## config.mk

```make
export PLATFORM = ihp-sg13g2
export DESIGN_NAME = tlcd_bus_receiver
export DESIGN_NICKNAME = d
export VERILOG_FILES = /design/src/rtl/tlcd_bus_receiver.sv
export SDC_FILE = /design/constraint.sdc
export NUM_CORES = 1
export LEC_CHECK = 0
export ABC_AREA = 1
export BUFFER_PORTS_ARGS = -buffer_cell sg13g2_buf_2
export CAP_MARGIN = 20
export CORE_MARGIN = 20
export CORE_UTILIZATION = 40
export DETAILED_ROUTE_END_ITERATION = 8
export PLACE_DENSITY_LB_ADDON = 0.3
export SYNTH_ARGS = -nofsm -noshare
export SYNTH_HDL_FRONTEND = slang
export SYNTH_SLANG_ARGS = --single-unit
```

## constraint.sdc

```tcl
create_clock -name CLK -period 2.02 [get_ports CLK]
set_input_delay 0.101 -clock CLK [delete_from_list [all_inputs] [get_ports CLK]]
set_output_delay 0.101 -clock CLK [all_outputs]
set_load 0.1 [all_outputs]
```

## src/rtl/tlcd_bus_receiver.sv

```systemverilog
// rtl/tlcd_bus_receiver.sv - LCD-side responder for the 16x2 text LCD write/read bus.
// Optional CGRAM storage: define TLCD_RX_CGRAM_EN.
module tlcd_bus_receiver #(
   parameter int BUSY_CYCLES  = 2000,
   parameter int CLEAR_CYCLES = 80000
) (
   input  logic       CLK,
   input  logic       RST,
   input  logic       TLCD_E,
   input  logic       TLCD_RS,
   input  logic       TLCD_RW,
   input  logic [7:0] TLCD_DATA,
   output logic [7:0] TLCD_DATA_OUT,
   output logic       TLCD_DATA_OE,
   input  logic [4:0] RD_ADDR,
   output logic [7:0] RD_DATA,
   output logic       BUSY,
   output logic       DISP_ON,
   output logic       CMD_STROBE,
   output logic       DATA_STROBE,
   output logic       PROTOCOL_ERR
);

   localparam int TMAX = (CLEAR_CYCLES > BUSY_CYCLES) ? CLEAR_CYCLES : BUSY_CYCLES;
   localparam int TW   = $clog2(TMAX + 1);

   localparam logic [1:0] S_IDLE = 2'd0;
   localparam logic [1:0] S_EXEC = 2'd1;
   localparam logic [1:0] S_FILL = 2'd2;
   localparam logic [1:0] S_WAIT = 2'd3;

   logic          r_e_s1, r_e_s2, r_e_d;
   logic          r_rs_s1, r_rs_s2, r_rs_d;
   logic          r_rw_s1, r_rw_s2, r_rw_d;
   logic [7:0]    r_data_s1, r_data_s2, r_data_d;

   logic [1:0]    r_state;
   logic [TW-1:0] r_timer;
   logic [6:0]    r_fill;
   logic [6:0]    r_ac;
   logic          r_cg;
   logic          r_id;
   logic          r_disp;
   logic          r_perr;
   logic          r_rs_c, r_rw_c;
   logic [7:0]    r_data_c;
   logic [7:0]    r_dout;
   logic [7:0]    r_rd_data;
   logic [7:0]    r_ddram [0:79];

   logic          w_fall;
   logic          w_bf_read;
   logic          w_dd_ok;
   logic          w_wr_dd;
   logic [6:0]    w_dd_idx;
   logic [6:0]    w_rd_idx;
   logic [7:0]    w_cg_rd;
   logic [7:0]    w_ram_rd;

   // One step of the address counter, following the two 40-byte DDRAM rows.
   function automatic logic [6:0] f_ac_step(input logic [6:0] ac, input logic cg, input logic id);
      logic [6:0] n;
      n = id ? ac + 7'd1 : ac - 7'd1;
      if (cg)
         n = {1'b0, n[5:0]};
      else if (id && ac == 7'h27)
         n = 7'h40;
      else if (id && ac == 7'h67)
         n = 7'h00;
      else if (!id && ac == 7'h40)
         n = 7'h27;
      else if (!id && ac == 7'h00)
         n = 7'h67;
      return n;
   endfunction

   always_ff @(posedge CLK or posedge RST) begin
      if (RST) begin
         {r_e_s1, r_e_s2, r_e_d}    <= 3'b000;
         {r_rs_s1, r_rs_s2, r_rs_d} <= 3'b000;
         {r_rw_s1, r_rw_s2, r_rw_d} <= 3'b000;
         r_data_s1 <= 8'h00;
         r_data_s2 <= 8'h00;
         r_data_d  <= 8'h00;
      end else begin
         r_e_s1    <= TLCD_E;
         r_e_s2    <= r_e_s1;
         r_e_d     <= r_e_s2;
         r_rs_s1   <= TLCD_RS;
         r_rs_s2   <= r_rs_s1;
         r_rs_d    <= r_rs_s2;
         r_rw_s1   <= TLCD_RW;
         r_rw_s2   <= r_rw_s1;
         r_rw_d    <= r_rw_s2;
         r_data_s1 <= TLCD_DATA;
         r_data_s2 <= r_data_s1;
         r_data_d  <= r_data_s2;
      end
   end

   // The *_d copies hold the bus as it was while synced E was still high.
   assign w_fall    = r_e_d & ~r_e_s2;
   assign w_bf_read = ~r_rs_d & r_rw_d;
   assign w_dd_ok   = (r_data_c[5:0] <= 6'h27);
   assign w_dd_idx  = r_ac[6] ? ({1'b0, r_ac[5:0]} + 7'd40) : r_ac;
   assign w_rd_idx  = RD_ADDR[4] ? ({3'b000, RD_ADDR[3:0]} + 7'd40) : {3'b000, RD_ADDR[3:0]};
   assign w_wr_dd   = (r_state == S_EXEC) & r_rs_c & ~r_rw_c & ~r_cg;

   always_ff @(posedge CLK or posedge RST) begin
      if (RST) begin
         r_state  <= S_FILL;
         r_timer  <= '0;
         r_fill   <= 7'd0;
         r_ac     <= 7'd0;
         r_cg     <= 1'b0;
         r_id     <= 1'b1;
         r_disp   <= 1'b0;
         r_perr   <= 1'b0;
         r_rs_c   <= 1'b0;
         r_rw_c   <= 1'b0;
         r_data_c <= 8'h00;
      end else begin
         if (w_fall && !w_bf_read && r_state != S_IDLE)
            r_perr <= 1'b1;
         case (r_state)
            S_IDLE: begin
               if (w_fall && !w_bf_read) begin
                  r_rs_c   <= r_rs_d;
                  r_rw_c   <= r_rw_d;
                  r_data_c <= r_data_d;
                  r_state  <= S_EXEC;
               end
            end
            S_EXEC: begin
               r_state <= S_WAIT;
               r_timer <= TW'(BUSY_CYCLES - 1);
               if (!r_rs_c && !r_rw_c) begin
                  casez (r_data_c)
                     8'b1???????: begin
                        r_ac <= w_dd_ok ? r_data_c[6:0] : 7'd0;
                        r_cg <= 1'b0;
                     end
                     8'b01??????: begin
                        r_ac <= {1'b0, r_data_c[5:0]};
                        r_cg <= 1'b1;
                     end
                     8'b00001???: r_disp <= r_data_c[2];
                     8'b000001??: r_id   <= r_data_c[1];
                     8'b0000001?: begin
                        r_ac <= 7'd0;
                        r_cg <= 1'b0;
                     end
                     8'b00000001: begin
                        r_ac    <= 7'd0;
                        r_cg    <= 1'b0;
                        r_id    <= 1'b1;
                        r_fill  <= 7'd0;
                        r_state <= S_FILL;
                     end
                     default: ;
                  endcase
               end else begin
                  r_ac <= f_ac_step(r_ac, r_cg, r_id);
               end
            end
            S_FILL: begin
               r_fill <= r_fill + 7'd1;
               if (r_fill == 7'd79) begin
                  r_state <= S_WAIT;
                  r_timer <= TW'(CLEAR_CYCLES - 1);
               end
            end
            default: begin
               if (r_timer == '0)
                  r_state <= S_IDLE;
               else
                  r_timer <= r_timer - 1'b1;
            end
         endcase
      end
   end

   always_ff @(posedge CLK) begin
      if (r_state == S_FILL)
         r_ddram[r_fill] <= 8'h20;
      else if (w_wr_dd)
         r_ddram[w_dd_idx] <= r_data_c;
   end

`ifdef TLCD_RX_CGRAM_EN
   logic       w_wr_cg;
   logic [7:0] r_cgram [0:63];

   assign w_wr_cg = (r_state == S_EXEC) & r_rs_c & ~r_rw_c & r_cg;

   always_ff @(posedge CLK) begin
      if (w_wr_cg)
         r_cgram[r_ac[5:0]] <= r_data_c;
   end

   assign w_cg_rd = r_cgram[r_ac[5:0]];
`else
   assign w_cg_rd = 8'h00;
`endif

   assign w_ram_rd = r_cg ? w_cg_rd : r_ddram[w_dd_idx];

   always_ff @(posedge CLK or posedge RST) begin
      if (RST) begin
         r_dout    <= 8'h00;
         r_rd_data <= 8'h00;
      end else begin
         r_rd_data <= r_ddram[w_rd_idx];
         if (r_e_s2 && r_rw_s2)
            r_dout <= r_rs_s2 ? w_ram_rd : {BUSY, r_ac};
      end
   end

   assign BUSY          = (r_state != S_IDLE);
   assign TLCD_DATA_OUT = r_dout;
   assign TLCD_DATA_OE  = r_e_s2 & r_e_d & r_rw_s2;
   assign RD_DATA       = r_rd_data;
   assign DISP_ON       = r_disp;
   assign PROTOCOL_ERR  = r_perr;
   assign CMD_STROBE    = (r_state == S_EXEC) & ~r_rs_c & ~r_rw_c;
   assign DATA_STROBE   = (r_state == S_EXEC) & r_rs_c & ~r_rw_c;

endmodule

```

**Yosys cells after proc, flatten, opt, wreduce, memory -nomap -nowiden**

Memories as Yosys holds them, arrays and structs flattened. A register that Yosys moved wholly into a read port is not among the register bits.
Index checks and enable logic that the tools add are counted.

- Bits in registers: 88
- Latch bits: 0
- Bits in writable memories: 640
- Memory bits (read-only): 0
- Input bits: 18
- Output and inout port bits: 22
- Word-level logic and storage cells: 130
- Memories: 1

Memories:

| name | depth | width | read ports | clocked after Yosys merged registers in | wr ports | RTL line | source |
|---|---|---|---|---|---|---|---|
| r_ddram | 80 | 8 | 2 | 1 | 1 | 49 | `logic [7:0] r_ddram [0:79];` |

- Add/subtract/negate cells: 6
- $mul: 0
- Divide/modulo/power cells: 0
- Order comparisons: 1
- Eq/ne operators: 17
- Shift-type cells: 0
- Mux-type cells: 35
- Bitwise gates (word level): 15
- Reductions and logical operators: 31

Operators by type and width:

| cell | number |
|---|---|
| $mux 7 | 13 |
| $pmux 17 s3 | 1 |
| $mux 17 | 2 |
| $mux 8 | 3 |
| $eq 7x7->1 const B | 3 |
| $pmux 7 s3 | 1 |
| $reduce_and 3->1 | 6 |
| $logic_not 17->1 | 1 |
| $sub 17x1->17 const B | 1 |
| $add 7x1->7 const B | 2 |
| $pmux 7 s2 | 1 |
| $and 1x1->1 | 9 |
| $eq 8x1->1 const B | 1 |
| $logic_and 1x1->1 | 8 |
| $mux 1 | 8 |
| $reduce_bool 2->1 | 4 |
| $reduce_or 8->1 | 1 |
| $add 4x6->7 const B | 1 |
| $add 6x6->7 const B | 1 |
| $eq 7x1->1 const B | 1 |
| $eq 7x6->1 const B | 1 |
| $logic_not 7->1 | 1 |
| $sub 7x1->7 const B | 1 |
| $eq 6x1->1 const B | 1 |
| 18 further kinds | 33 |

**Logic depth before layout (Yosys ltp)**

Gate-level depths: netlist of the first run.

- Depth after elaboration: 9
- Gate-level depth with buffers: 18
- Gate-level depth less buffers: 13

**Worst setup path before layout of the first run**

Ideal clock, no wire load.

- Path type: register to register
- Start: register r_state[0]
- End: memory r_ddram[1][7]
- Arrival time: 2.516 ns
- Data required time: 1.890 ns
- Path slack: -0.626 ns
- Stages on the path, launching flop included: 16
- Buffers on the path: 7
- Cells stage by stage: dfrbpq_1 -> buf_8 -> nand2_1 -> buf_8 -> nor3_1 -> nand2_1 -> buf_4 -> buf_8 -> o21ai_1 -> nand2_2 -> nor2_1 -> buf_4 -> nand2_1 -> buf_4 -> buf_8 -> o21ai_1

- Cells in the longest elaborated chain, start to end: 9
- Elaborated cells on any way between the ends: 14
- Classes of those cells: 2 x eq/ne; 8 x mux; 3 x bitwise; 1 x reduce/logical

RTL lines:

| what | RTL line | source |
|---|---|---|
| start, declared | 37 | `logic [1:0] r_state;` |
| start signal, assigned | 111 | `r_state <= S_FILL;` |
| start signal, assigned | 131 | `r_state <= S_EXEC;` |
| start signal, assigned | 135 | `r_state <= S_WAIT;` |
| $eq 2x1->1 (*) | - |  |
| $and 1x1->1 (*) (2 in series) | - |  |
| named net DATA_STROBE | 20 | `output logic DATA_STROBE,` |
| $and 1x1->1 (*) | 107 | `assign w_wr_dd = (r_state == S_EXEC) & r_rs_c & ~r_rw_c & ~r_cg;` |
| $mux 1 (*) | 186 | `else if (w_wr_dd)` |
| $mux 1 (*) | 184 | `if (r_state == S_FILL)` |
| $mux 1 (implied by the code) (*) | 187 | `r_ddram[w_dd_idx] <= r_data_c;` |
| $reduce_or 8->1 (no line) | - |  |
| $mux 8 (no line), or another cell as far along | - |  |
| end, declared | 49 |  |

The timed path passes the listed nets; every way through them passes the cells marked *.

**Worst setup path in the final report of the first run**

- Start: register r_ac[6]
- End: register r_dout[6], in the netlist TLCD_DATA_OUT[6]

- Cells in the longest elaborated chain, start to end: 4

RTL lines:

| what | RTL line | source |
|---|---|---|
| start, declared | 40 | `logic [6:0] r_ac;` |
| start signal, assigned | 140 | `r_ac <= w_dd_ok ? r_data_c[6:0] : 7'd0;` |
| start signal, assigned | 144 | `r_ac <= {1'b0, r_data_c[5:0]};` |
| start signal, assigned | 163 | `r_ac <= f_ac_step(r_ac, r_cg, r_id);` |
| $mux 7 | 105 | `assign w_dd_idx = r_ac[6] ? ({1'b0, r_ac[5:0]} + 7'd40) : r_ac;` |
| $mem_v2 80x8 | - |  |
| $mux 8 | 206 | `assign w_ram_rd = r_cg ? w_cg_rd : r_ddram[w_dd_idx];` |
| $mux 8 (*) | 215 | `r_dout <= r_rs_s2 ? w_ram_rd : {BUSY, r_ac};` |
| end signal, assigned | 215 |  |
| end, declared | 47 | `logic [7:0] r_dout;` |

Every way passes the cells marked *; elsewhere a longest branch is shown, timed or not.
A chain may end at the register's enable or synchronous reset.

==> results of run 1 <==
## report_power, final
group / internal [mW] / switching, mW
combinational: 0.132 / 0.519
clock: 8.19 / 4.41
sequential: 19.6 / 0.0190
total: 28.0 / 4.95
## stage by stage
stage	util (%)	cell area, sq um
6_report	47.3	82400
4_1_cts	46.9	81800
5_1_grt	47.3	82400
3_3_place_gp	43.8	76400
3_5_place_dp	43.8	76400
2_1_floorplan	-	75300
## final timing paths
kind / from / endpoint / slack [ps]
worst max-delay path: r_ac[6] / TLCD_DATA_OUT[6] / 60
worst min-delay path: RST / TLCD_DATA_OUT[5] / 140
worst max register to register: r_ac[6] / TLCD_DATA_OUT[6] / 60
worst min register to register: r_data_s2[4] / r_data_d[4] / 190
max in group asynchronous: RST / r_data_s1[7] / 1380
min in group CLK: RD_ADDR[4] / RD_DATA[1] / 170
## cell usage after synthesis (2+ instances only)
cell type,number,area (sq um)
a21o_1,12,152
a21oi_1,376,3410
a221oi_1,12,174
a22oi_1,103,1120
and2_1,5,45.4
and3_1,2,25.4
buf_1,255,1850
buf_2,41,372
buf_4,97,1410
buf_8,79,1860
dfrbpq_1,736,36100
inv_1,318,1730
mux2_1,35,635
nand2_1,1005,7290
nand2_2,6,65.3
nand2b_1,162,1470
nand3_1,292,2650
nand3b_1,4,50.8
nand4_1,9,98.0
nor2_1,81,588
nor2b_1,11,99.8
nor3_1,16,145
nor3_2,3,49.0
nor4_1,2,21.8
o21ai_1,960,8710
or4_1,4,58.1
xnor2_1,8,116
xor2_1,4,58.1
## sequential cells by signal (all words and copies together), names as in the netlist, 2 cells and up
register / count
r_data_d: 8
r_data_c: 8
r_data_s1: 8
TLCD_DATA_OUT: 8
RD_DATA: 8
r_state: 2
r_ac: 7
r_fill: 7
r_data_s2: 8
r_timer: 17
r_ddram: 640
## cell families (layout without fill, tap and decap cells)
group | Yosys count | after routing | share of synthesized area [%]
other | 1 | 640 | 0.0103
buffers and inverters | 793 | 1230 | 10.3
AND/OR/NAND/NOR | 1606 | 1606 | 18.0
XOR/XNOR | 12 | 12 | 0.247
flip-flops | 736 | 736 | 51.2
AO/OA/AOI/OAI | 1463 | 1463 | 19.3
multiplexers | 35 | 35 | 0.902
## layout make-up
cell class | instances | area [sq um]
Multi-Input combinational cell | 3116 | 27300
Sequential cell | 736 | 36100
Inverter | 320 | 1760
Fill cell | 10400 | 91900
Clock inverter | 2 | 10.9
Timing Repair Buffer | 794 | 7390
Clock buffer | 114 | 5170
Tie cell | 640 | 4640
## routing by layer
metal | track usage [%] | part of all wire, % | vias to the layer above
Metal5 | 0 | 0.098 | -
Metal4 | 0.356 | 4.5 | 17
Metal3 | 16.7 | 46 | 1045
Metal2 | 22.9 | 50 | 16000
Metal1 | - | - | 17500
## repair_timing
item                                    CTS  global route
endpoints found under the setup margin    6           497
setup buffers                             0            21
hold endpoints to repair                 11             0
resized for setup                         7           111
gates cloned                              0             0
hold buffers                             11             0
pin swaps                                 1            25
==> impl_metrics.toml, run 1 <==
[logic_synthesis]
yosysUniqueCellTypes = 36
syn_inst = 4646
synth.ff_latch_count = 736
synth_area_per_cell_sq_um = 15.2
yosysWarnings = 1
synth_area_sq_um = 70400
synth_ff_type = "dfrbpq_1"
synth-seq-area-share_pct = 51.2

[timing]
clock_skew_ps = 23.4
relSlewSlack_pct = 82.4
holdWs_ps = 141
rsz0062_at_grt = "true"
fin_crit_ps = 1960
period_share_pct = 96.9
fin_setup_tns_ps = 0
drv_slew = 0
setup_viol = 0
max_freq_mhz = 511
fin_ws_ps = 63.3
hold_viol_final = 0
fanout_violations = 1
worst_pin_slew_ps = 442

[pwr]
irDropWorstVdd_mv = 17.5
total_leakage_power_nw = 6160
p_total_mw = 32.9
power-per-cell-area_nw_per_um2 = 400

[placement]
place.gp.congestion = 0.493
portBuffers = 39
dp_slack_ps = -150
dp.cells = 5574
hpwl_um = 126000

[global_route]
grt_remaining_overflow = 0
grt.total_usage_pct = 9.85
grt_start_max_net_pins = 17
grt_pass1_wl_um = 244000
antenna_found_initial = 0
grt_pass1_vias = 34200

[setup_path]
critPathTopFamily = "simple AND/OR/NAND/NOR gates"
crit_slowest_cell = "nand3_1"
crit_type = "reg2reg"
worstSetupPathDepth = 13
crit_required_ps = 2240
cpPeakStageDelay_ps = 270
cp_num_buf_inv = 4
critPathLaunchType = "flip-flop"
endpoint_kind = "flip-flop"
cp.arrival_ps = 2180
r2r_cells = 13
path_max_fanout = 6
cp_cell_sequence = "inv_1 > nand2_1 > nand2_2 > buf_4 > buf_2 > nand3_1 > nand3_1 > buf_1 > nand3_1 > nand3_1 > o21ai_1 > o21ai_1 > a22oi_1"
crit_top_cell = "nand3_1"

[floorplan]
io_pins = 40
num_rows = 110
die_area_sq_um = 211000
die_x_um = 460
dieHeight_um = 460
start_util_pct = 40.4
nWellTaps = 0
coreArea_sq_um = 174000

[detailed_routing]
wl_metal4_um = 7300
route.metal3.wl_um = 74600
detail_route.vias_per_cell = 6.04
vias = 34600
route.detailed.drc = 0
wirelength_um = 164000
metal2_length_um = 81500
drt_first_iter_violations = 2190
first_pass_iters = 5
routedWlPerCell_um = 28.6
drtAntennaViolNets = 0

[finish]
fin_nets = 5736
diodes = 0
final_layout_size_suffix_gt1_share_pct = 8.97
stdcell_count = 5722
areaGrowthSynthToFinish_pct = 16.9
mostFrequentLayoutCells = "960 x o21ai_1, 958 x nand2_1, 731 x dfrbpq_1"
layout_commonest_cell = "o21ai_1"

[clock_tree]
clock_sinks = 736
numCtsBuffers = 110
cts_tree = "done"
clk_pin_slew_ps = 30
clock_latency_ps = 360
cts_max_level = 4
clockBufferDepth = 3
cts-root-buf = "buf_16"

[job]
cap_viol_max_count = 0

[hold_path]
min_path_type = "in2async"

[outcome]
status = "finished with violations"
failed_checks = "fanout limit"
(Power assumes the default switching activity.)
==> inputs of run 2 (changes only) <==
CORE_UTILIZATION = 56   (was 40)
==> run 2 against run 1 <==
- the run ends with fanout limit, setup timing unresolved
- global-route usage rose by 3.1 points
- clock-buffer cell count fell by 1
- sequential power barely moved
- critical path depth rose by 8
- critical endpoint is now r_timer[6]
- largest power group unchanged
- highest routed layer unchanged
==> impl_metrics.toml, run 2 (synthesis results as in run 1) <==
[outcome]
status = "finished with violations"
failed_checks = "fanout limit, setup timing"

[setup_path]
cp_num_buf_inv = 16
crit_required_ps = 2240
crit_top_cell = "buf_1"
crit_slowest_cell = "dfrbpq_2"
critPathLaunchType = "flip-flop"
crit_type = "reg2reg"
cp_cell_sequence = "nor2_2 > nand4_1 > nor3_2 > buf_1 > buf_1 > buf_1 > buf_1 > buf_1 > buf_1 > buf_1 > buf_1 > buf_1 > buf_1 > buf_1 > buf_1 > buf_1 > buf_1 > buf_1 > buf_1 > nor3_1 > o21ai_1"
endpoint_kind = "flip-flop"
critPathTopFamily = "buffers and inverters"
cpPeakStageDelay_ps = 190
path_max_fanout = 3
cp.arrival_ps = 2250

[hold_path]
min_path_type = "in2reg"

[detailed_routing]
routedWlPerCell_um = 27.9
route.metal3.wl_um = 71400
drt_first_iter_violations = 2491
route.detailed.drc = 0
metal2_length_um = 76000
drtAntennaViolNets = 0
wirelength_um = 160000
vias = 35500
wl_metal4_um = 11800
first_pass_iters = 5
detail_route.vias_per_cell = 6.20

[clock_tree]
numCtsBuffers = 109
clock_sinks = 736
cts-root-buf = "buf_16"
cts_tree = "done"
clk_pin_slew_ps = 20
clockBufferDepth = 3
cts_max_level = 4
clock_latency_ps = 350

[finish]
fin_nets = 5744
areaGrowthSynthToFinish_pct = 16.6
mostFrequentLayoutCells = "960 x o21ai_1, 946 x nand2_1, 733 x dfrbpq_1"
fin_area_sq_um = 82100
final_layout_size_suffix_gt1_share_pct = 8.17
layout_commonest_cell = "o21ai_1"
diodes = 0
fillerInstances = 6073
largest_reg_flops = 640
regMostFlops = "r_ddram"
reg.largest.list = "r_ddram: 640 flops, r_timer: 17 flops"
stdcell_count = 5728

[floorplan]
coreArea_sq_um = 125000
dieHeight_um = 395
nWellTaps = 0
die_area_sq_um = 156000
io_pins = 40
die_x_um = 395
num_rows = 93
start_util_pct = 56.6

[timing]
fin_setup_tns_ps = -12.1
period_share_pct = 101
fanout_violations = 1
fin_ws_ps = -12.1
drv_slew = 0
rsz0062_at_grt = "true"
max_freq_mhz = 492
worst_pin_slew_ps = 380
hold_viol_final = 0
relSlewSlack_pct = 84.8
setup_viol = 1
holdWs_ps = 165
fin_crit_ps = 2030
clock_skew_ps = 9.30

[placement]
place_area_sq_um = 76100
dp.cells = 5569
portBuffers = 39
place.gp.congestion = 0.504
hpwl_um = 122000

[pwr]
irDropWorstVdd_mv = 19.3
p_total_mw = 32.8
total_leakage_power_nw = 3130
power-per-cell-area_nw_per_um2 = 399

[global_route]
grt.total_usage_pct = 13.0
grt_pass1_vias = 33600
antenna_found_initial = 0
grt_start_max_net_pins = 17
grt_pass1_wl_um = 237000
grt_remaining_overflow = 0

[job]
cap_viol_max_count = 0
run 2: tightest hold or removal path, delay by kind of cell:
family | cells | cell delay (ps)
buffers and inverters | 2 | 130
AND/OR/NAND/NOR | 1 | 170
AO/OA/AOI/OAI | 1 | 60
run 2: layout make-up:
class | count | area (sq um) | share of cell area, %
Clock buffer | 113 | 5130 | 6.24
Inverter | 320 | 1750 | 2.14
Multi-Input combinational cell | 3116 | 27300 | 33.3
Sequential cell | 736 | 36100 | 43.9
Tie cell | 640 | 4640 | 5.66
Timing Repair Buffer | 803 | 7210 | 8.78
run 2: per-stage QoR:
step,worst slack (ps),utilization [%]
CTS,4.65,65.4
detailed placement,-19.2,61.1
global placement,21.3,61.1
global route,-182,65.9
finish,-12.1,65.9
floorplan,-102,-
run 2: power by group:
group          internal (mW)  switching [mW]
registers               19.6          0.0234
clock network           8.12            4.33
logic                  0.129           0.519
run 2: worst paths after layout:
| check | slack (ps) | end | start | cells after the start |
|---|---|---|---|---|
| setup / recovery | -10 | r_timer[6] | r_timer[1] | 21 |
| min in group asynchronous | 270 | r_timer[1] | RST | 3 |
| max in group asynchronous | 1250 | r_data_s1[3] | RST | 5 |
| hold reg to reg | 190 | r_data_s2[1] | r_data_s1[1] | 0 |
| setup reg to reg | -10 | r_timer[6] | r_timer[1] | 21 |
| hold / removal | 160 | RD_DATA[3] | RD_ADDR[4] | 4 |
run 2: what timing repair did:
action,4_1_cts,5_1_grt
gates resized for setup,4,116
hold buffers,11,0
setup endpoints to repair,49,528
hold endpoints to repair,11,0
setup buffers,0,39
pin swaps,0,19
run 2: routing by layer:
layer	part of all wire, %	GRT usage [%]	vias to the layer above
Metal1	-	-	17500
Metal2	47	30.6	16200
Metal3	45	21.2	1687
Metal4	7.4	0.876	68
Metal5	0.47	0.112	-
==> inputs of run 3 (changes only) <==
CORE_MARGIN = default   (was 20)
==> run 3 against run 2 <==
- the flow finishes with violations (fanout limit)
- cell area is 0.12% lower
- clock skew is 11 ps higher
- register-to-register slack better by 70 ps
- global-route usage is 0.14 points higher
- die area is 2.5% lower
- wire length is 1.7% lower
- sequential cell count stayed put
- clock power hardly changed
==> impl_metrics.toml, run 3 (synthesis results as in run 1) <==
[outcome]
status = "finished with violations"
failed_checks = "fanout limit"

[detailed_routing]
wirelength_um = 157000
first_pass_iters = 5
vias = 35000
route.metal3.wl_um = 70000
wl_metal4_um = 11300
drtAntennaViolNets = 0
drt_first_iter_violations = 2726
route.detailed.drc = 0
detail_route.vias_per_cell = 6.13
routedWlPerCell_um = 27.6
metal2_length_um = 75400

[finish]
fillerInstances = 6154
reg.largest.list = "r_ddram: 640 flops, r_timer: 17 flops"
areaGrowthSynthToFinish_pct = 16.4
final_layout_size_suffix_gt1_share_pct = 8.44
regMostFlops = "r_ddram"
largest_reg_flops = 640
layout_commonest_cell = "o21ai_1"
mostFrequentLayoutCells = "960 x o21ai_1, 941 x nand2_1, 731 x dfrbpq_1"
fin_area_sq_um = 82000
diodes = 0
fin_nets = 5725

[global_route]
antenna_found_initial = 0
grt.total_usage_pct = 13.1
grt_start_max_net_pins = 17
grt_remaining_overflow = 0
grt_pass1_vias = 33600
grt_pass1_wl_um = 237000

[placement]
dp_slack_ps = -71.7
hpwl_um = 120000
portBuffers = 39
place.gp.congestion = 0.550
place_area_sq_um = 76000

[clock_tree]
cts_max_level = 4
numCtsBuffers = 109
clock_sinks = 736
cts_tree = "done"
cts-root-buf = "buf_16"
clock_latency_ps = 350
clk_pin_slew_ps = 30
clockBufferDepth = 3

[timing]
fin_setup_tns_ps = 0
relSlewSlack_pct = 86.5
period_share_pct = 96.9
clock_skew_ps = 20.5
worst_pin_slew_ps = 339
hold_viol_final = 0
max_freq_mhz = 511
fin_crit_ps = 1960
fanout_violations = 1
setup_viol = 0
drv_slew = 0
fin_ws_ps = 62.8
holdWs_ps = 153
rsz0062_at_grt = "true"

[pwr]
swShare_pct = 14.7
p_seq_share_pct = 60.1
comb_power_share_pct = 2.0
irDropWorstVdd_mv = 12.7
clockPowerShare_pct = 37.9
power-per-cell-area_nw_per_um2 = 399
p_int_mw = 27.9
switching_power_mw = 4.81
total_leakage_power_nw = 3120

[setup_path]
r2r_cells = 13
crit_required_ps = 2250
r2r-start = "r_ac[2]"
path_max_fanout = 8
critPathLaunchType = "flip-flop"
crit_type = "reg2reg"
r2r_slack_ps = 60
r2r_end = "TLCD_DATA_OUT[4]"
endpoint_kind = "flip-flop"
cp.arrival_ps = 2190

[floorplan]
nWellTaps = 0
dieHeight_um = 390
start_util_pct = 56.6
die_x_um = 390
io_pins = 40
num_rows = 93
die_area_sq_um = 152000
coreArea_sq_um = 125000

[job]
cap_viol_max_count = 0

[hold_path]
worstHoldEndpoint = "RD_DATA[3]"
hold_path_depth = 4
min_path_type = "in2reg"
hold_path_startpoint = "RD_ADDR[4]"
## run 3: cell count changes in the layout (fill, tap and decap cells not counted), moves of 5 or more
cell	delta
buf_1	-18
buf_2	-7
buf_4	+7
nand2_1	-5
nand2_2	+5
nor2_1	-5
nor2_2	+5
## run 3: worst max-delay path, stage by stage (launching register included)
cell and delay (ps):
dfrbpq_1 210, buf_4 140, buf_8 110, buf_2 130, buf_2 140, o21ai_1 90
a22oi_1 200, nand2_1 110, nand3_1 50, nand3_1 210, nand3_1 110, nand3_1 190
nand3_1 80, a22oi_1 60
## run 3: how the worst max path moves through the flow
stage | depth (start not counted) | to | start | slack (ps)
3_5_place_dp | 10 | r_ddram[4][2] | r_state[0] | -70
3_3_place_gp | 10 | r_ddram[14][2] | r_state[0] | -40
2_1_floorplan | 15 | r_ddram[1][7] | r_state[0] | -100
6_report | 13 | TLCD_DATA_OUT[4] | r_ac[2] | 60
5_1_grt | 12 | r_timer[8] | r_timer[2] | -10
4_1_cts | 11 | r_ddram[48][3] | r_state[0] | 0.7
## run 3: what timing repair did
| item | in CTS | in global routing |
|---|---|---|
| setup endpoints to repair | 83 | 542 |
| hold endpoints to repair | 11 | 0 |
| hold buffers | 11 | 0 |
| resized for setup | 12 | 126 |
| pin swaps | 0 | 22 |
| gates cloned | 0 | 0 |
| setup buffers | 0 | 25 |
## run 3: layout make-up
type	instances	area, sq um	area share, %
clock buffer	113	5130	6.25
inverter	320	1750	2.14
multi-input combinational	3116	27400	33.4
sequential	736	36100	44.0
tie	640	4640	5.66
timing repair buffer	784	7050	8.60
## run 3: metal layers
metal | global-route usage, % | up-vias | part of all wire [%]
Metal1 | - | 17500 | -
Metal2 | 31.3 | 15900 | 48
Metal3 | 21.1 | 1522 | 44
Metal4 | 0.874 | 29 | 7.2
Metal5 | 0.118 | - | 0.38
## run 3: power groups by stage
stage,combinational (mW),clock [mW],sequential [mW]
3_5_place_dp,0.602,0,19.8
6_report,0.654,12.4,19.7
4_1_cts,0.618,12.4,19.7
5_1_grt,0.714,12.9,19.7
2_1_floorplan,0.316,0,19.9
3_3_place_gp,0.597,0,19.8
## run 3: stage by stage
stage | util, % | total power, mW | std cells
CTS | 65.3 | 32.7 | 5684
finish | 65.9 | 32.7 | 5709
floorplan | - | 20.3 | 5285
global placement | 61.0 | 20.4 | 5559
global route | 65.9 | 33.3 | 5709
detailed placement | 61.0 | 20.4 | 5560
